## src/rtl/hdmi_period_scheduler_pkg.sv

```systemverilog
// Shared types and constants for HDMI period sequencing: period states,
// default preamble/guard lengths, guard-band symbols and the video preamble CTL pattern.
package hdmi_period_scheduler_pkg;

   typedef enum logic [1:0] {
      PER_CTRL,
      PER_PREAMBLE,
      PER_GUARD,
      PER_VIDEO
   } period_t;

   localparam int PREAMBLE_LEN_DEF = 8;
   localparam int GUARD_LEN_DEF    = 2;

   // Video guard-band symbols substituted by the serializer mux when GUARD=1
   localparam logic [9:0] GUARD_CH0 = 10'b1011001100;
   localparam logic [9:0] GUARD_CH1 = 10'b0100110011;
   localparam logic [9:0] GUARD_CH2 = 10'b1011001100;

   // {CTL3, CTL2, CTL1, CTL0} during a video data preamble
   localparam logic [3:0] CTL_VIDEO_PREAMBLE = 4'b0001;

endpackage

```

## src/rtl/hdmi_period_scheduler_tmds_delay_line.sv

```systemverilog
// Fixed-depth shift register with synchronous clear; gives the scheduler its
// look-ahead over the incoming pixel/sync stream.
module tmds_delay_line #(
   parameter int DATA_W = 27,
   parameter int STAGES = 10
) (
   input  logic              CLK,
   input  logic              RST,
   input  logic [DATA_W-1:0] D,
   output logic [DATA_W-1:0] Q
);

   logic [DATA_W-1:0] sr [STAGES];

   always_ff @(posedge CLK) begin
      if (RST) begin
         for (int i = 0; i < STAGES; i++) sr[i] <= '0;
      end else begin
         sr[0] <= D;
         for (int i = 1; i < STAGES; i++) sr[i] <= sr[i-1];
      end
   end

   assign Q = sr[STAGES-1];

endmodule

```

## src/rtl/hdmi_period_scheduler.sv

```systemverilog
// Delays pixel/sync timing by LOOKAHEAD cycles so the HDMI video preamble and
// guard band can be inserted ahead of each active line on the DVI encoder inputs.
module hdmi_period_scheduler
   import hdmi_period_scheduler_pkg::*;
#(
   parameter int PREAMBLE_LEN = PREAMBLE_LEN_DEF,
   parameter int GUARD_LEN    = GUARD_LEN_DEF
) (
   input  logic        CLK,
   input  logic        RST,
   input  logic        HDMI_EN,
   input  logic        IN_DE,
   input  logic        IN_HSYNC,
   input  logic        IN_VSYNC,
   input  logic [23:0] IN_RGB,
   output logic        VDE,
   output logic [7:0]  DATA0,
   output logic [7:0]  DATA1,
   output logic [7:0]  DATA2,
   output logic [1:0]  CTRL0,
   output logic [1:0]  CTRL1,
   output logic [1:0]  CTRL2,
   output logic        GUARD,
   output logic        ERR_SHORT_BLANK
);

   localparam int LOOKAHEAD = PREAMBLE_LEN + GUARD_LEN;
   localparam int CNT_W     = $clog2(LOOKAHEAD + 1);
   localparam int BUS_W     = 27;

   logic [BUS_W-1:0] dly_d, dly_q;
   logic             dly_de, dly_vs, dly_hs;
   logic [23:0]      dly_rgb;

   logic             de_prev;
   logic [CNT_W-1:0] blank_cnt;
   logic             blank_full, rise, line_start, line_short;

   period_t          per, per_nxt;
   logic [CNT_W-1:0] phase, phase_nxt;

   logic             vde_d, guard_d;
   logic [1:0]       ctrl1_d, ctrl2_d;

   logic             vde_p0, guard_p0, guard_p1, err_q;
   logic [23:0]      rgb_p0;
   logic [1:0]       ctrl0_p0, ctrl1_p0, ctrl2_p0;

   assign dly_d = {IN_DE, IN_VSYNC, IN_HSYNC, IN_RGB};

   tmds_delay_line #(
      .DATA_W (BUS_W),
      .STAGES (LOOKAHEAD)
   ) u_dly (
      .CLK (CLK),
      .RST (RST),
      .D   (dly_d),
      .Q   (dly_q)
   );

   assign {dly_de, dly_vs, dly_hs, dly_rgb} = dly_q;

   // Input side: rising-edge detect and blanking-length measurement
   assign blank_full = (blank_cnt == CNT_W'(LOOKAHEAD));
   assign rise       = IN_DE & ~de_prev;
   assign line_start = rise & HDMI_EN & blank_full;
   assign line_short = rise & ~blank_full;

   always_ff @(posedge CLK) begin
      if (RST) begin
         de_prev   <= 1'b0;
         blank_cnt <= '0;
         err_q     <= 1'b0;
      end else begin
         de_prev <= IN_DE;
         if (IN_DE)
            blank_cnt <= '0;
         else if (!blank_full)
            blank_cnt <= blank_cnt + CNT_W'(1);
         if (line_short)
            err_q <= 1'b1;
      end
   end

   always_ff @(posedge CLK) begin
      if (RST) begin
         per   <= PER_CTRL;
         phase <= '0;
      end else begin
         per   <= per_nxt;
         phase <= phase_nxt;
      end
   end

   always_comb begin
      per_nxt   = per;
      phase_nxt = phase;
      case (per)
         PER_CTRL: begin
            if (line_start) begin
               per_nxt   = PER_PREAMBLE;
               phase_nxt = CNT_W'(PREAMBLE_LEN - 1);
            end
         end
         PER_PREAMBLE: begin
            if (phase == '0) begin
               per_nxt   = PER_GUARD;
               phase_nxt = CNT_W'(GUARD_LEN - 1);
            end else begin
               phase_nxt = phase - CNT_W'(1);
            end
         end
         PER_GUARD: begin
            if (phase == '0)
               per_nxt = PER_VIDEO;
            else
               phase_nxt = phase - CNT_W'(1);
         end
         PER_VIDEO: begin
            // A new line may start on the very cycle the old one drains out
            if (!dly_de) begin
               if (line_start) begin
                  per_nxt   = PER_PREAMBLE;
                  phase_nxt = CNT_W'(PREAMBLE_LEN - 1);
               end else begin
                  per_nxt = PER_CTRL;
               end
            end
         end
         default: per_nxt = PER_CTRL;
      endcase
   end

   // Overrides keyed on the next period so they line up with the output register
   always_comb begin
      vde_d   = dly_de;
      ctrl1_d = 2'b00;
      ctrl2_d = 2'b00;
      guard_d = 1'b0;
      if (per_nxt == PER_PREAMBLE) begin
         vde_d   = 1'b0;
         ctrl1_d = CTL_VIDEO_PREAMBLE[1:0];
         ctrl2_d = CTL_VIDEO_PREAMBLE[3:2];
      end else if (per_nxt == PER_GUARD) begin
         vde_d   = 1'b0;
         guard_d = 1'b1;
      end
   end

   // Output register stage
   always_ff @(posedge CLK) begin
      if (RST) begin
         vde_p0   <= 1'b0;
         rgb_p0   <= '0;
         ctrl0_p0 <= 2'b00;
         ctrl1_p0 <= 2'b00;
         ctrl2_p0 <= 2'b00;
         guard_p0 <= 1'b0;
         guard_p1 <= 1'b0;
      end else begin
         vde_p0   <= vde_d;
         rgb_p0   <= dly_rgb;
         ctrl0_p0 <= {dly_vs, dly_hs};
         ctrl1_p0 <= ctrl1_d;
         ctrl2_p0 <= ctrl2_d;
         guard_p0 <= guard_d;
         guard_p1 <= guard_p0;
      end
   end

   assign VDE             = vde_p0;
   assign DATA2           = rgb_p0[23:16];
   assign DATA1           = rgb_p0[15:8];
   assign DATA0           = rgb_p0[7:0];
   assign CTRL0           = ctrl0_p0;
   assign CTRL1           = ctrl1_p0;
   assign CTRL2           = ctrl2_p0;
   assign GUARD           = guard_p1;
   assign ERR_SHORT_BLANK = err_q;

endmodule

```

## config.mk

```make
export PLATFORM = ihp-sg13g2
export DESIGN_NAME = hdmi_period_scheduler
export DESIGN_NICKNAME = d
export VERILOG_FILES = /design/src/rtl/hdmi_period_scheduler_pkg.sv /design/src/rtl/hdmi_period_scheduler_tmds_delay_line.sv /design/src/rtl/hdmi_period_scheduler.sv
export SDC_FILE = /design/constraint.sdc
export NUM_CORES = 1
export LEC_CHECK = 0
export ABC_AREA = 1
export BUFFER_PORTS_ARGS = -buffer_cell sg13g2_buf_4
export CAP_MARGIN = 10
export CORE_MARGIN = 22
export CORE_UTILIZATION = 45
export CTS_CLUSTER_SIZE = 6
export DETAILED_ROUTE_END_ITERATION = 8
export PLACE_DENSITY = 0.66
export SYNTH_ARGS = -nofsm -noshare
export SYNTH_HDL_FRONTEND = slang
export SYNTH_SLANG_ARGS = --single-unit
```

## constraint.sdc

```tcl
create_clock -name CLK -period 0.9 [get_ports CLK]
set_input_delay 0.18 -clock CLK [delete_from_list [all_inputs] [get_ports CLK]]
set_output_delay 0.18 -clock CLK [all_outputs]
set_load 0.02 [all_outputs]
```

==> metrics.cfg <==
[timing]
skew_ns=0.00317
period_minus_slack_ns=0.889
hold_viol=0
drv_fanout=0
worst_hold_slack_ns=0.141
final-setup-viol-count=0
worst_pin_slew_ns=0.151
slew_headroom=0.940
period_share=0.988
finalMaxSlewViolations=0
rsz0062_at_grt=yes
fmax_mhz=1120

[critical_path]
r2r-start=phase[1]
r2r.worst_path.cells=6
crit_path_end_kind=flop
crit_required_ns=1.10
rr_endpoint=VDE
r2r_setup_slack_ns=0.01
critPathKind=flop to flop
start_kind=flop
worstPathArrival_ns=1.09
path_max_fanout=4

[global_route]
grt_max_degree=9
grt_pass1_wl_um=28200
overflow=0
grt_pass1_vias=4925
grtUsageTotal=0.0374
antenna_found_initial=0

[detailed_routing]
vias=4679
initialDrtViolationCount=136
via_per_inst=3.83
wl_per_cell_um=13.4
drc=0
postRouteAntennaNets=0
first_pass_iters=4
wirelength_um=16400

[power_and_ir_drop]
irDropWorstVdd_v=0.0138
p_clk_frac=0.400
internal_power_mw=29.4
total_power_mw=34.2
power_density_nw_per_um2=1330
p_leak_nw=1200
pwr-share-comb=0.038
swShare=0.139
power_frac_seq=0.562
power_switching_mw=4.75

[final_layout]
fillers=1969
synthToLayoutAreaGrowth_pct=35.8
final_nets=1250
drive_above_1_share=0.141
diodes=0

[synth]
synth_xor_area_frac=0.000768
synth.top_cell.area_share=0.807
synth_comb_area_leader=simple AND/OR/NAND/NOR gates
synth_common_cells=dfrbpq_1, nor2b_1, buf_2
ys_ff_latch=311
synth_area_um2=18900
synth_area_leader_cell=dfrbpq_1
ys.flop_type=dfrbpq_1
synthMuxAreaShare=0
synth_area_leaders=dfrbpq_1, nor2b_1, buf_2
yosysWarnings=2
yosys.area_share.simple=0.167
synth.distinct_cells=22
synthMostInstantiatedCell=dfrbpq_1
synth-seq-area-share=0.807
synthCells=725
avgSynthCellArea_um2=26.1
synth_compound_area_frac=0.00384

[die]
ios=63
die_h_um=249
start_util=0.453
die_area_um2=61900
core_um2=41700
taps=0
rows=54
fp.dieW_um=249

[clock_tree]
cts_root_buffer=buf_8
clock_latency_ns=0.32
clkTransAtPathRegs_ns=0.02
numCtsBuffers=61
cts_tree=built
clock_tree.buffer_depth=3
clock_sinks=311
htreeDepth=3

[run_status]
status=completed

[placement]
gp_congestion=0.491
dp_hpwl_um=10700
port_buffers=59

[hold_path]
holdPathEnd=ERR_SHORT_BLANK
holdPathStages=4
hp-class=input port to flop
hold_start=IN_DE

[job]
maxCapViolCount=0

[registers in the layout, indices dropped and copies added (netlist names)]
name             flops
u_dly.sr           270
rgb_p0              24
blank_cnt            4
phase                4
CTRL0                2
per                  2
CTRL1                1
ERR_SHORT_BLANK      1
GUARD                1
VDE                  1
guard_p0             1
[power by group through the flow]
stage | combinational (mW) | sequential (mW) | clock (mW)
5_1_grt | 1.46 | 19.2 | 14.5
3_3_place_gp | 1.04 | 19.3 | 0
6_report | 1.30 | 19.2 | 13.7
4_1_cts | 1.17 | 19.2 | 14.0
2_1_floorplan | 0.774 | 19.3 | 0
3_5_place_dp | 1.07 | 19.3 | 0
[cells in the final DEF, fill, tap and decap left out]
cell           synthesis  final
dlygate4sd3_1          0     27
nor3_1                 5      4
nand3_1                5      5
xnor2_1                1      1
nor3_2                 1      2
nand2_2                3      6
buf_16                 0     56
buf_8                  0     19
dfrbpq_1             311    307
nand2b_1               2      2
inv_1                 14     13
o21ai_1                1      1
nor2_2                 4      7
buf_4                  0     63
buf_1                 11     46
nor2b_1              298    298
dfrbpq_2               0      4
nor2b_2                1      1
inv_2                  1      3
buf_2                 26     11
nor2_1                15     12
tielo                  1      3
tiehi                  1    311
and2_1                 1      1
or2_1                  1      1
nand2_1               15     12
a21oi_1                7      7
[worst max path at each step]
| stage | startpoint | slack [ns] | endpoint |
|---|---|---|---|
| 6_report | phase[1] | 0.01 | VDE |
| 5_1_grt | phase[1] | -0.05 | VDE |
| 4_1_cts | phase[1] | 0.0005 | VDE |
| 3_5_place_dp | RST | -0.01 | u_dly.sr[0][152] |
| 3_3_place_gp | IN_DE | 0.04 | VDE |
| 2_1_floorplan | phase[0] | 0.09 | VDE |
[logic make-up after synthesis]
group / after synthesis
buffers and inverters: 52
flip-flops: 311
XOR/XNOR: 1
other: 2
AO/OA/AOI/OAI: 8
AND/OR/NAND/NOR: 351
[layout make-up]
type / count / area [um2] / area share
repair buffers: 157 / 2020 / 0.0789
multi-input cells: 360 / 3270 / 0.127
clock buffers: 65 / 2750 / 0.107
tie cells: 314 / 2280 / 0.0888
clock inverters: 1 / 5.44 / 0.000212
inverters: 15 / 87.1 / 0.00339
flip-flops and latches: 311 / 15200 / 0.594
[per-layer routing]
layer	global-route usage	wire [um]
Metal2	0.0980	10600
Metal3	0.0563	5810
Metal4	0	36
Metal5	0	0
[metrics by stage]
stage / worst slack, ns / instances / instance area [um2] / TNS [ns] / util
global route: -0.0530 / 1223 / 25700 / -0.192 / 0.615
global placement: 0.0352 / 1120 / 22300 / 0 / 0.535
finish: 0.0106 / 1223 / 25700 / 0 / 0.615
floorplan: 0.0892 / 1037 / 21200 / 0 / -
detailed placement: -0.0130 / 1122 / 22400 / -0.0905 / 0.536
CTS: 0.000479 / 1216 / 25600 / 0 / 0.613
[critical path: stages (launching register included)]
cell	delay (ns)
dfrbpq_2	0.20
nor3_2	0.13
nand3_1	0.17
nand2_2	0.08
nand2_1	0.07
nand2_2	0.04
nor2b_2	0.09
[timing repair]
action                                  4_1_cts  5_1_grt
endpoints found under the hold margin        27        0
gates cloned                                  0        0
gates resized for setup                       0       13
pin swaps                                     1       13
hold buffers                                 27        0
endpoints found under the setup margin        1        8
setup buffers                                 1        7
Power figures use the tool's default switching activity.
